$ cat src/rtl/spi_cfg_regfile.sv
// SPI-slave (mode 0) configuration register file: NUM_REGS x DATA_W registers,
// atomic writes, MISO read-back, malformed frames rejected and counted.
module spi_cfg_regfile #(
  parameter int unsigned DATA_W      = 24,
  parameter int unsigned ADDR_W      = 2,
  parameter int unsigned NUM_REGS    = 4,
  parameter int unsigned SYNC_STAGES = 2,
  parameter logic [NUM_REGS*DATA_W-1:0] RESET_VAL = {72'h0, 24'h507380}
) (
  input  logic                         CLK,
  input  logic                         RST,
  input  logic                         SCK,
  input  logic                         MOSI,
  input  logic                         CS,
  output logic                         MISO,
  output logic                         MISO_OE,
  output logic [NUM_REGS*DATA_W-1:0]   cfg_flat,
  output logic                         upd,
  output logic [ADDR_W-1:0]            upd_addr,
  output logic                         busy,
  output logic [7:0]                   err_cnt
);

  localparam int unsigned FRAME_LEN = 1 + ADDR_W + DATA_W;
  localparam int unsigned HDR_LEN   = 1 + ADDR_W;
  localparam int unsigned CNT_W     = $clog2(FRAME_LEN + 2);
  localparam logic [CNT_W-1:0]  CNT_FULL = CNT_W'(FRAME_LEN);
  localparam logic [CNT_W-1:0]  CNT_SAT  = CNT_W'(FRAME_LEN + 1);
  localparam logic [CNT_W-1:0]  CNT_HDR  = CNT_W'(HDR_LEN);
  localparam logic [ADDR_W:0]   NREGS    = (ADDR_W + 1)'(NUM_REGS);

  typedef enum logic [1:0] {IDLE, CMD, DATA, DONE} state_t;

  logic [SYNC_STAGES-1:0] sck_sync, mosi_sync, cs_sync;
  logic                   sck_d, cs_d;
  logic                   sck_s, mosi_s, cs_s;
  logic                   sck_rise, sck_fall, cs_rise, cs_fall;

  state_t                 state;
  logic [CNT_W-1:0]       cnt;
  logic [FRAME_LEN-1:0]   rx_sr;
  logic [DATA_W-1:0]      tx_sr;
  logic [DATA_W-1:0]      regs [NUM_REGS];

  logic [ADDR_W-1:0]      hdr_addr, commit_addr;
  logic                   commit_rw, frame_ok;
  logic [DATA_W-1:0]      rd_word, commit_data;

  // CS chain resets high so a released reset never looks like a CS fall.
  always_ff @(posedge CLK or posedge RST) begin
    if (RST) begin
      sck_sync  <= '0;
      mosi_sync <= '0;
      cs_sync   <= '1;
      sck_d     <= 1'b0;
      cs_d      <= 1'b1;
    end else begin
      sck_sync  <= {sck_sync[SYNC_STAGES-2:0], SCK};
      mosi_sync <= {mosi_sync[SYNC_STAGES-2:0], MOSI};
      cs_sync   <= {cs_sync[SYNC_STAGES-2:0], CS};
      sck_d     <= sck_sync[SYNC_STAGES-1];
      cs_d      <= cs_sync[SYNC_STAGES-1];
    end
  end

  assign sck_s    = sck_sync[SYNC_STAGES-1];
  assign mosi_s   = mosi_sync[SYNC_STAGES-1];
  assign cs_s     = cs_sync[SYNC_STAGES-1];
  assign sck_rise = sck_s & ~sck_d;
  assign sck_fall = ~sck_s & sck_d;
  assign cs_rise  = cs_s & ~cs_d;
  assign cs_fall  = ~cs_s & cs_d;

  assign hdr_addr    = rx_sr[ADDR_W-1:0];
  assign commit_rw   = rx_sr[FRAME_LEN-1];
  assign commit_addr = rx_sr[FRAME_LEN-2 -: ADDR_W];
  assign commit_data = rx_sr[DATA_W-1:0];
  assign frame_ok    = (cnt == CNT_FULL) && ({1'b0, commit_addr} < NREGS);

  always_comb begin
    rd_word = '0;
    for (int unsigned i = 0; i < NUM_REGS; i++) begin
      if (hdr_addr == ADDR_W'(i)) rd_word = regs[i];
    end
  end

  always_comb begin
    cfg_flat = '0;
    for (int unsigned i = 0; i < NUM_REGS; i++) begin
      cfg_flat[i*DATA_W +: DATA_W] = regs[i];
    end
  end

  assign busy = (state != IDLE);
  assign MISO = tx_sr[DATA_W-1];

  always_ff @(posedge CLK or posedge RST) begin
    if (RST) begin
      state    <= IDLE;
      cnt      <= '0;
      rx_sr    <= '0;
      tx_sr    <= '0;
      MISO_OE  <= 1'b0;
      upd      <= 1'b0;
      upd_addr <= '0;
      err_cnt  <= '0;
      for (int unsigned i = 0; i < NUM_REGS; i++) begin
        regs[i] <= RESET_VAL[i*DATA_W +: DATA_W];
      end
    end else begin
      upd <= 1'b0;
      case (state)
        IDLE: begin
          if (cs_fall) begin
            state <= CMD;
            cnt   <= '0;
            rx_sr <= '0;
          end
        end
        CMD, DATA: begin
          // CS edges win over a coincident SCK edge.
          if (cs_rise) begin
            state   <= DONE;
            tx_sr   <= '0;
            MISO_OE <= 1'b0;
          end else if (!cs_s) begin
            if (sck_rise) begin
              rx_sr <= {rx_sr[FRAME_LEN-2:0], mosi_s};
              if (cnt != CNT_SAT) cnt <= cnt + 1'b1;
            end else if (sck_fall) begin
              if (state == CMD && cnt == CNT_HDR) begin
                state <= DATA;
                if (rx_sr[ADDR_W]) begin
                  tx_sr   <= rd_word;
                  MISO_OE <= 1'b1;
                end
              end else if (state == DATA && MISO_OE) begin
                tx_sr <= {tx_sr[DATA_W-2:0], 1'b0};
              end
            end
          end
        end
        DONE: begin
          if (frame_ok) begin
            if (!commit_rw) begin
              for (int unsigned i = 0; i < NUM_REGS; i++) begin
                if (commit_addr == ADDR_W'(i)) regs[i] <= commit_data;
              end
              upd      <= 1'b1;
              upd_addr <= commit_addr;
            end
          end else if (err_cnt != '1) begin
            err_cnt <= err_cnt + 8'd1;
          end
          if (cs_fall) begin
            state <= CMD;
            cnt   <= '0;
            rx_sr <= '0;
          end else begin
            state <= IDLE;
          end
        end
        default: state <= IDLE;
      endcase
    end
  end

endmodule
$ cat config.mk
export PLATFORM = asap7
export DESIGN_NAME = spi_cfg_regfile
export DESIGN_NICKNAME = d
export VERILOG_FILES = /design/src/rtl/spi_cfg_regfile.sv
export SDC_FILE = /design/constraint.sdc
export NUM_CORES = 1
export LEC_CHECK = 0
export BUFFER_PORTS_ARGS = -buffer_cell BUFx4_ASAP7_75t_R
export CAP_MARGIN = 20
export CORE_UTILIZATION = 40
export CORNER = WC
export DETAILED_ROUTE_END_ITERATION = 10
export GPL_TIMING_DRIVEN = 0
export SLEW_MARGIN = 20
export SYNTH_ARGS = -nofsm -noshare
export SYNTH_HDL_FRONTEND = slang
export SYNTH_SLANG_ARGS = --single-unit
$ cat constraint.sdc
# times in ps, capacitances in fF
create_clock -name CLK -period 1350 [get_ports CLK]
set_clock_uncertainty 5 [all_clocks]
set_input_delay 135 -clock CLK [delete_from_list [all_inputs] [get_ports CLK]]
set_output_delay 135 -clock CLK [all_outputs]
set_load 0.5 [all_outputs]
==> impl_metrics.py, run 1 <==
metrics = {
    "sta": {
        "tightest_slew_ps": 122.8,
        "fmax_mhz": 1889,
        "fin_setup_tns_ps": 0,
        "drv_slew": 0,
        "maxSlewHeadroom_pct": 61.62,
        "fin_crit_sh_pct": 39.22,
        "fin_crit_ps": 529.5,
        "finalHoldViolCount": 0,
        "setup_viol": 0,
        "rsz0062_at_grt": "false",
    },
    "power": {
        "peakVddDrop_mv": 1.003,
        "p_per_area_nw_per_um2": 2044,
        "leakage_uw": 2.162,
    },
    "drt": {
        "dr_total_vias": 9509,
        "drt-total-wl_mm": 3.177,
        "drt_iter0_markers": 201,
        "viasPerCell": 6.866,
        "dr.pass1.iters": 3,
        "wl_per_cell_um": 2.294,
        "remaining_drc_errors": 0,
        "ant_nets": 0,
    },
    "die": {
        "num_rows": 67,
        "dieArea_um2": 409.6,
        "fp.dieW_um": 20.24,
        "die_h_um": 20.24,
        "boundaryPins": 115,
        "start_util_pct": 40.42,
        "core_area_um2": 329.2,
    },
    "synthesis": {
        "synth.distinct_cells": 32,
        "synth_top_flop_cell": "DFFASRHQNx1",
        "synthCells": 927,
        "yosysSeqAreaShare_pct": 49.57,
        "synth_top_area_share_pct": 49.57,
        "netlist_area_um2": 133.1,
        "yosysWarnings": 1,
        "synth-seq-cells": 174,
        "synth_area_per_cell_um2": 0.1435,
        "synth_area_leader_cell": "DFFASRHQNx1",
        "synthTopCellsByArea": "DFFASRHQNx1, OA21x2, NAND2x1",
        "synthArstFlopShare_pct": 100.0,
    },
    "clocking": {
        "cts.repair.resized": 0,
        "clkSinkCount": 174,
        "clock_latency_ps": 127,
        "cts.reportedPaths.clkPinSlew_ps": 28,
        "htree_levels": 4,
        "cts-root-buf": "BUFx4",
        "postCtsSetupBuffers": 0,
        "ctsLongestPathBuffers": 2,
        "cts_hold_buf": 0,
        "cts_tree": "built",
        "cts_buffers": 17,
    },
    "layout": {
        "n_antenna_cell": 0,
        "finalNetCount": 1244,
        "fill_cells": 1856,
        "syn2layout_area_growth_pct": 22.75,
        "multi_input_area_um2": 52.18,
        "fin_util_pct": 49.61,
        "drive_gt1_share_pct": 32.53,
        "seq_area_um2": 65.96,
    },
    "global_route": {
        "grt-ovfl-total": 0,
        "use_m3_pct": 18.83,
        "grt_pass1_wl_mm": 4.819,
        "grt_usage_pct": 9.547,
        "grt_max_degree": 31,
        "grt.busiest_layer": "M2",
        "use_m2_pct": 23.89,
        "grt_pass1_vias": 8523,
        "use_m4_pct": 2.306,
    },
    "hold_path": {
        "hold_class": "in -> reg",
    },
    "setup_path": {
        "crit_arrival_ps": 617,
        "crit_required_ps": 1437,
        "cp_cell_sequence": "BUFx6f, OR2x2, OR5x1, INVx4, AND3x1, BUFx6f, BUFx6f, OA21x2",
        "cpMaxStageDelayCell": "OR5x1",
        "critPathBufInv": 4,
        "end_kind": "register",
        "cpLargestDelayFamily": "simple AND/OR/NAND/NOR gates",
        "worstSetupStartpointType": "register",
        "cpPeakStageDelay_ps": 101,
        "criticalPathCategory": "reg -> reg",
        "cp_max_fo": 10,
        "crit_top_cell": "BUFx6f",
    },
    "place": {
        "port_buffers": 114,
        "place_hpwl_mm": 2.296,
        "gp_congestion": 0.5784,
    },
    "flow_run": {
        "maxCapViolations": 0,
    },
    "outcome": {
        "outcome": "finished, final reports clean",
    },
}
## through the flow
stage                     hold slack (ps)  cell area, um^2  power [uW]  cells  worst slack, ps
final                               12.31            163.3       333.9   1385            820.5
after CTS                           8.843            163.3       335.5   1385            821.2
after global placement              63.16            156.2       235.4   1348           -259.1
after global routing                3.030            163.3       346.5   1385            807.9
after detailed placement            62.97            158.1       237.4   1354            834.4
after floorplan                     62.23            140.6       212.3   1100            126.2
## power breakdown
group | internal [uW] | total, uW | switching [uW]
combinational | 49.1 | 124 | 73.2
clock | 51.5 | 98.3 | 46.7
sequential | 101 | 112 | 10.2
## cells in the final DEF, fill, tap and decap left out, drive strengths merged
master and instances:
INV 159, AOI22 23, NOR3 2, AOI211 1, NAND2 127, OA21 129, NOR2 32, AND2 3
OA211 28, OR5 1, OR2 3, OR3 36, XOR2 1, DFFASRHQN 174, XNOR2 5, TIEHI 174
OAI21 29, AO21 56, AND4 2, AND5 1, AOI21 26, AND3 9, AO32 1, BUF 224
AO221 1, AO31 1, OR4 2, CKINVDC 1
## per-layer routing
layer	wire length [um]	vias up	part of all wire [%]
M1	-	3420	-
M2	1298	5466	41
M3	1544	533	49
M4	270	90	8.5
M5	63	0	2.0
M6	0	0	0
M7	0	-	0
## final cells by class
class	count	area share [%]
Tap cell	134	2.392
Timing Repair Buffer	120	8.302
Tie cell	174	4.660
Inverter	150	4.071
Buffer	83	5.062
Clock buffer	21	2.464
Multi-Input combinational cell	519	31.95
Clock inverter	10	0.7142
Sequential cell	174	40.39
## synth_stat cells (2+ instances only)
cell         instances
OAI21x1             29
AO21x1              56
BUFx6f              14
BUFx3                4
AND3x1               8
NOR2x1              32
BUFx12f              6
OR4x1                2
BUFx2               59
INVx1              149
XNOR2x2              5
AND4x1               2
AOI22x1             23
OA21x2             129
OA211x2             28
AOI21x1             26
AND2x2               3
NOR3x1               2
NAND2x1            127
OR2x2                3
OR3x1               36
DFFASRHQNx1        174
## kinds of logic after synthesis
family,share of synthesized area [%]
flip-flops,49.57
buffers and inverters,11.18
XOR/XNOR,0.7232
other,0.03287
AO/OA/AOI/OAI,23.88
AND/OR/NAND/NOR,14.62
## registers in the layout (all words and copies together) (netlist names)
name       flops
sck_d          1
state          2
rx_sr         27
cs_d           1
upd_addr       2
upd            1
cs_sync        2
err_cnt        8
sck_sync       2
mosi_sync      2
cfg_flat      96
cnt            5
tx_sr         24
MISO_OE        1
## path summary, 6_finish.rpt
kind | start | endpoint | slack [ps] | depth (start not counted)
max in group asynchronous | RST | cfg_flat[7] | 1066 | 6
setup / recovery | state[0] | cfg_flat[51] | 820 | 8
hold / removal | SCK | sck_sync[0] | 12 | 1
min in group asynchronous | RST | cfg_flat[67] | 25 | 2
hold reg to reg | sck_sync[0] | sck_sync[1] | 62 | 1
setup reg to reg | state[0] | cfg_flat[51] | 820 | 8
Note: power is estimated with default switching activity, not from simulation.
==> inputs of run 2 (changes only) <==
--- a/config.mk
+++ b/config.mk
@@ -5,6 +5,7 @@
 export SDC_FILE = /design/constraint.sdc
 export NUM_CORES = 1
 export LEC_CHECK = 0
+export ABC_AREA = 1
 export BUFFER_PORTS_ARGS = -buffer_cell BUFx4_ASAP7_75t_R
 export CAP_MARGIN = 20
 export CORE_UTILIZATION = 40
==> constraint.sdc (replaced) <==
# times in ps, capacitances in fF
create_clock -name CLK -period 480 [get_ports CLK]
set_clock_uncertainty 5 [all_clocks]
set_input_delay 48 -clock CLK [delete_from_list [all_inputs] [get_ports CLK]]
set_output_delay 48 -clock CLK [all_outputs]
set_load 0.5 [all_outputs]
==> run 2 against run 1 <==
Net effect:
- combinational power increased to 2.9 times the previous value
- first-iteration DRC count down 3.5%
- non-clock buffer count increased by 23
==> impl_metrics.py, run 2 <==
metrics = {
    "outcome": {
        "outcome": "finished, final reports clean",
    },
    "clocking": {
        "ctsLongestPathBuffers": 2,
        "cts.reportedPaths.clkPinSlew_ps": 28,
        "htree_levels": 4,
        "cts_buffers": 17,
        "cts-root-buf": "BUFx4",
        "cts_tree": "built",
        "clkSinkCount": 174,
        "clock_latency_ps": 131,
    },
    "sta": {
        "maxSlewHeadroom_pct": 46.78,
        "whs_ps": 30.45,
        "fin_crit_ps": 471.5,
        "fin_crit_sh_pct": 98.23,
        "rsz0062_at_grt": "false",
        "tightest_slew_ps": 170.3,
        "drv_slew": 0,
        "setup_ws_ps": 8.495,
        "setup_viol": 0,
        "finalHoldViolCount": 0,
        "fmax_mhz": 2121,
    },
    "die": {
        "core_area_um2": 360.3,
        "fp.dieW_um": 21.10,
        "dieArea_um2": 445.2,
        "start_util_pct": 40.51,
        "num_rows": 70,
        "boundaryPins": 115,
        "die_h_um": 21.10,
    },
    "synthesis": {
        "synth_area_leader_cell": "DFFASRHQNx1",
        "synth_area_per_cell_um2": 0.1377,
        "synthArstFlopShare_pct": 100.0,
        "synthCells": 1060,
        "synth_top_flop_cell": "DFFASRHQNx1",
        "synth.distinct_cells": 29,
        "synth_top_area_share_pct": 45.20,
        "synthTopCellsByArea": "DFFASRHQNx1, OAI21x1, NAND2x1",
        "netlist_area_um2": 145.9,
        "yosysWarnings": 1,
        "yosysSeqAreaShare_pct": 45.20,
        "synth-seq-cells": 174,
        "ys_top_cells_by_count": "OAI21x1, DFFASRHQNx1, INVx1",
        "yosysMostFrequentCell": "OAI21x1",
    },
    "place": {
        "place_ws_ps": -42.41,
        "port_buffers": 114,
        "place_hpwl_mm": 2.796,
        "gp_congestion": 0.5564,
    },
    "drt": {
        "dr.pass1.iters": 3,
        "m4WireLength_um": 289,
        "m3_length_mm": 1.866,
        "drt-total-wl_mm": 3.716,
        "remaining_drc_errors": 0,
        "drt_iter0_markers": 194,
        "ant_nets": 0,
        "wl_per_cell_um": 2.407,
        "m2Wirelength_mm": 1.476,
        "dr_total_vias": 10663,
        "viasPerCell": 6.906,
    },
    "global_route": {
        "grt_usage_pct": 10.20,
        "grt_max_degree": 65,
        "grt-ovfl-total": 0,
        "grt_pass1_wl_mm": 5.587,
        "grt_pass1_vias": 9389,
    },
    "setup_path": {
        "cpMaxStageDelayCell": "DFFASRHQNx1",
        "cpLargestDelayFamily": "simple AND/OR/NAND/NOR gates",
        "worstSetupStartpointType": "register",
        "r2r_start": "cnt[3]",
        "reg2reg_depth": 8,
        "critPathBufInv": 3,
        "crit_required_ps": 568,
        "worst-r2r-setup-slack_ps": 8,
        "cp_max_fo": 10,
        "criticalPathCategory": "reg -> reg",
        "end_kind": "register",
        "cpPeakStageDelay_ps": 112,
        "crit_arrival_ps": 559,
        "cp_cell_sequence": "INVx1, NAND2x1, NOR3x2, NAND2x2, BUFx6f, BUFx6f, OAI21x1, OAI21x1",
        "r2r_end": "cfg_flat[95]",
    },
    "flow_run": {
        "maxCapViolations": 0,
    },
    "hold_path": {
        "worstHoldPathCells": 5,
        "hp-start": "SCK",
        "hold_class": "in -> reg",
        "hold_end": "sck_sync[0]",
    },
    "layout": {
        "fin_util_pct": 49.53,
        "largest_reg_flops": 96,
        "final_common_cell": "OAI21x1",
        "syn2layout_area_growth_pct": 22.28,
        "n_antenna_cell": 0,
        "finalNetCount": 1396,
        "layout_common_cells": "OAI21x1, DFFASRHQNx1, TIEHIx1",
        "drive_gt1_share_pct": 20.73,
    },
    "power": {
        "leakage_uw": 2.182,
        "p_per_area_nw_per_um2": 5198,
        "peakVddDrop_mv": 2.135,
    },
}
run 2: cell types whose count changed after synthesis, moves of 5 or more:
cell     change
AOI21x1     +32
OAI21x1    +152
BUFx6f       -7
OR3x1       +16
NAND3x1      +5
NOR2x1      +64
BUFx4f       +7
NAND2x1      +7
BUFx12f      -6
OA211x2     -28
BUFx3        +7
OA21x2     -126
NAND2x2      +6
INVx1       +11
run 2: kinds of logic after synthesis:
family	Yosys count	synth area share, %
compound gates	322	25.11
xor+xnor	4	0.4396
other cells	1	0.02997
flops	174	45.20
buf+inv	251	9.981
simple gates	308	19.24
run 2: where the power goes:
group | internal [uW] | switching [uW]
Combinational | 120 | 233
Sequential | 261 | 22.9
Clock | 148 | 141
run 2: metrics by stage:
stage	cells	TNS (ps)	total power, uW	instance area [um^2]
floorplan	1233	0	568.4	153.5
global placement	1487	-2657	627.4	169.2
detailed placement	1489	-1407	630.2	170.2
CTS	1537	0	921.0	177.3
global route	1544	0	963.2	178.4
finish	1544	0	927.5	178.4
run 2: timing repair:
action	CTS	global route
setup endpoints to repair	76	90
hold buffers	13	2
endpoints found under the hold margin	50	8
pin swaps	1	4
resized for setup	8	19
setup buffers	3	7
cloned	0	0
run 2: worst max-delay path by stage:
| stage | startpoint | endpoint | slack (ps) | depth (start not counted) |
|---|---|---|---|---|
| 5_1_grt | cnt[3] | cfg_flat[74] | 0.8 | 8 |
| 2_1_floorplan | cnt[1] | cfg_flat[74] | 31 | 8 |
| 4_1_cts | cs_sync[1] | tx_sr[9] | 0.3 | 7 |
| 6_report | cnt[3] | cfg_flat[95] | 8 | 8 |
| 3_3_place_gp | RST | cfg_flat[20] | -123 | 2 |
| 3_5_place_dp | cnt[1] | cfg_flat[74] | -42 | 8 |
run 2: final cells by class:
type	instances	area, um^2
plain buffers	85	7.800
clock buffers	20	3.980
clock inverters	12	1.618
fillers	2019	181.8
inverters	164	7.450
multi-input cells	634	65.58
flip-flops and latches	174	65.96
well taps	140	4.082
tie cells	174	7.611
repair buffers	141	14.36
run 2: worst register-to-register path, delay by kind of cell, from the launching register on:
family | cells | stage delay [ps]
flip-flops | 1 | 112
buffers and inverters | 3 | 133
AND/OR/NAND/NOR | 3 | 142
AO/OA/AOI/OAI | 2 | 44
run 2: layer usage:
layer	vias up	share of wire (%)	GRT usage, %
M7	-	0	0
M5	0	2.2	2.285
M2	6149	40	25.15
M1	3839	-	-
M4	99	7.8	2.074
M6	0	0	0
M3	576	50	20.42
==> inputs of run 3 (changes only) <==
--- a/config.mk
+++ b/config.mk
@@ -12,6 +12,7 @@
 export CORNER = WC
 export DETAILED_ROUTE_END_ITERATION = 10
 export GPL_TIMING_DRIVEN = 0
+export PLACE_DENSITY_LB_ADDON = 0.05
 export SLEW_MARGIN = 20
 export SYNTH_ARGS = -nofsm -noshare
 export SYNTH_HDL_FRONTEND = slang
==> run 3 against run 2 <==
Net effect:
- core utilization decreased by 0.17 points
- count of clock-buffer cells in the layout rose by 3
- via count fell by 1.1%
- critical endpoint is now tx_sr[17]
- largest cell class unchanged
==> impl_metrics.py, run 3 (synthesis results as in run 2) <==
metrics = {
    "outcome": {
        "outcome": "finished, final reports clean",
    },
    "setup_path": {
        "criticalPathCategory": "reg -> reg",
        "worstSetupStartpointType": "register",
        "crit_arrival_ps": 556,
        "end_kind": "register",
        "cp_max_fo": 10,
        "crit_required_ps": 568,
    },
    "drt": {
        "m4WireLength_um": 313,
        "ant_nets": 0,
        "drt-total-wl_mm": 3.788,
        "dr.pass1.iters": 3,
        "dr_total_vias": 10548,
        "m2Wirelength_mm": 1.547,
        "m3_length_mm": 1.863,
        "drt_iter0_markers": 180,
        "wl_per_cell_um": 2.455,
        "remaining_drc_errors": 0,
        "viasPerCell": 6.836,
    },
    "die": {
        "start_util_pct": 40.51,
        "dieArea_um2": 445.2,
        "fp.dieW_um": 21.10,
        "die_h_um": 21.10,
        "num_rows": 70,
        "boundaryPins": 115,
        "core_area_um2": 360.3,
    },
    "layout": {
        "fin_util_pct": 49.36,
        "finalNetCount": 1397,
        "syn2layout_area_growth_pct": 21.86,
        "drive_gt1_share_pct": 20.60,
        "n_antenna_cell": 0,
        "final_common_cell": "OAI21x1",
        "design_area_um2": 177.8,
        "layout_common_cells": "OAI21x1, DFFASRHQNx1, TIEHIx1",
        "largest_reg_flops": 96,
    },
    "global_route": {
        "grt_max_degree": 70,
        "grt-ovfl-total": 0,
        "grt_pass1_vias": 9378,
        "grt_pass1_wl_mm": 5.621,
        "grt_usage_pct": 10.32,
    },
    "hold_path": {
        "hold_class": "in -> reg",
    },
    "clocking": {
        "cts-root-buf": "BUFx4",
        "htree_levels": 4,
        "clock_latency_ps": 129,
        "cts_buffers": 17,
        "clkSinkCount": 174,
        "cts.reportedPaths.clkPinSlew_ps": 24,
        "ctsLongestPathBuffers": 2,
        "cts_tree": "built",
    },
    "sta": {
        "setup_viol": 0,
        "finalHoldViolCount": 0,
        "drv_slew": 0,
        "fin_crit_ps": 467.3,
        "fmax_mhz": 2140,
        "rsz0062_at_grt": "true",
        "fin_setup_tns_ps": 0,
        "fin_crit_sh_pct": 97.36,
        "maxSlewHeadroom_pct": 44.33,
        "tightest_slew_ps": 178.1,
    },
    "power": {
        "p_per_area_nw_per_um2": 5180,
        "peakVddDrop_mv": 2.749,
        "clock_power_share_pct": 31.2,
        "p_comb_share_pct": 37.9,
        "p_sw_share_pct": 41.69,
        "switching_power_uw": 384.1,
        "p_seq_share_pct": 30.9,
        "leakage_uw": 2.175,
        "p_int_uw": 534.9,
    },
    "flow_run": {
        "maxCapViolations": 0,
    },
    "place": {
        "port_buffers": 114,
        "gp_congestion": 0.5600,
        "placed_area_um2": 170.2,
        "place_hpwl_mm": 2.800,
    },
}
-- run 3: cell type report --
type / count / area, um^2
tap: 140 / 4.082
buffer: 85 / 7.567
tie: 174 / 7.611
inverter: 164 / 7.450
clock inverter: 7 / 0.5978
fill: 2049 / 182.4
clock buffer: 23 / 4.534
multi-input combinational: 634 / 65.58
timing repair buffer: 142 / 14.45
sequential: 174 / 65.96
-- run 3: final timing paths --
kind	start	to	slack, ps	cells after the start
min	SCK	sck_sync[0]	7	4
max	cnt[2]	tx_sr[17]	13	8
min reg2reg	sck_sync[0]	sck_sync[1]	63	1
max in group asynchronous	RST	cfg_flat[22]	234	6
max reg2reg	cnt[2]	tx_sr[17]	13	8
min in group asynchronous	RST	tx_sr[10]	28	5
-- run 3: per-layer routing --
layer	part of all wire [%]	track usage, %
M5	1.7	1.702
M3	49	20.45
M7	0	0
M4	8.3	2.797
M2	41	25.58
M6	0	0
-- run 3: per-stage QoR --
step                hold WS (ps)  power (uW)  setup slack, ps  std cells
floorplan                  24.14       568.4            30.66       1233
global placement           61.75       630.1           -138.2       1487
detailed placement         61.64       632.2           -38.46       1489
CTS                        1.689       922.7          0.06689       1534
global route              0.8790       957.4           -4.296       1543
finish                     7.068       921.1            12.68       1543
-- run 3: timing repair --
action                                  CTS  global route
hold buffers                             12             2
cloned                                    0             1
endpoints found under the setup margin   73            85
setup buffers                             3             8
endpoints found under the hold margin    52             6
resized for setup                         9            19
pin swaps                                 1             3
-- run 3: worst max-delay path, cell delays in order, from the launching register on --
cell and delay (ps):
DFFASRHQNx1 122, INVx1 52, NOR3x1 48, AOI21x1 38, NAND2x2 37, NAND2x2 38
INVx3 26, BUFx6f 40, AOI21x1 21
-- run 3: power groups by stage --
stage / Sequential (uW) / Clock (uW) / Combinational [uW]
after floorplan: 289 / 0 / 280
after global placement: 291 / 0 / 339
after detailed placement: 291 / 0 / 341
after CTS: 285 / 290 / 347
after global routing: 287 / 300 / 370
final: 285 / 288 / 349
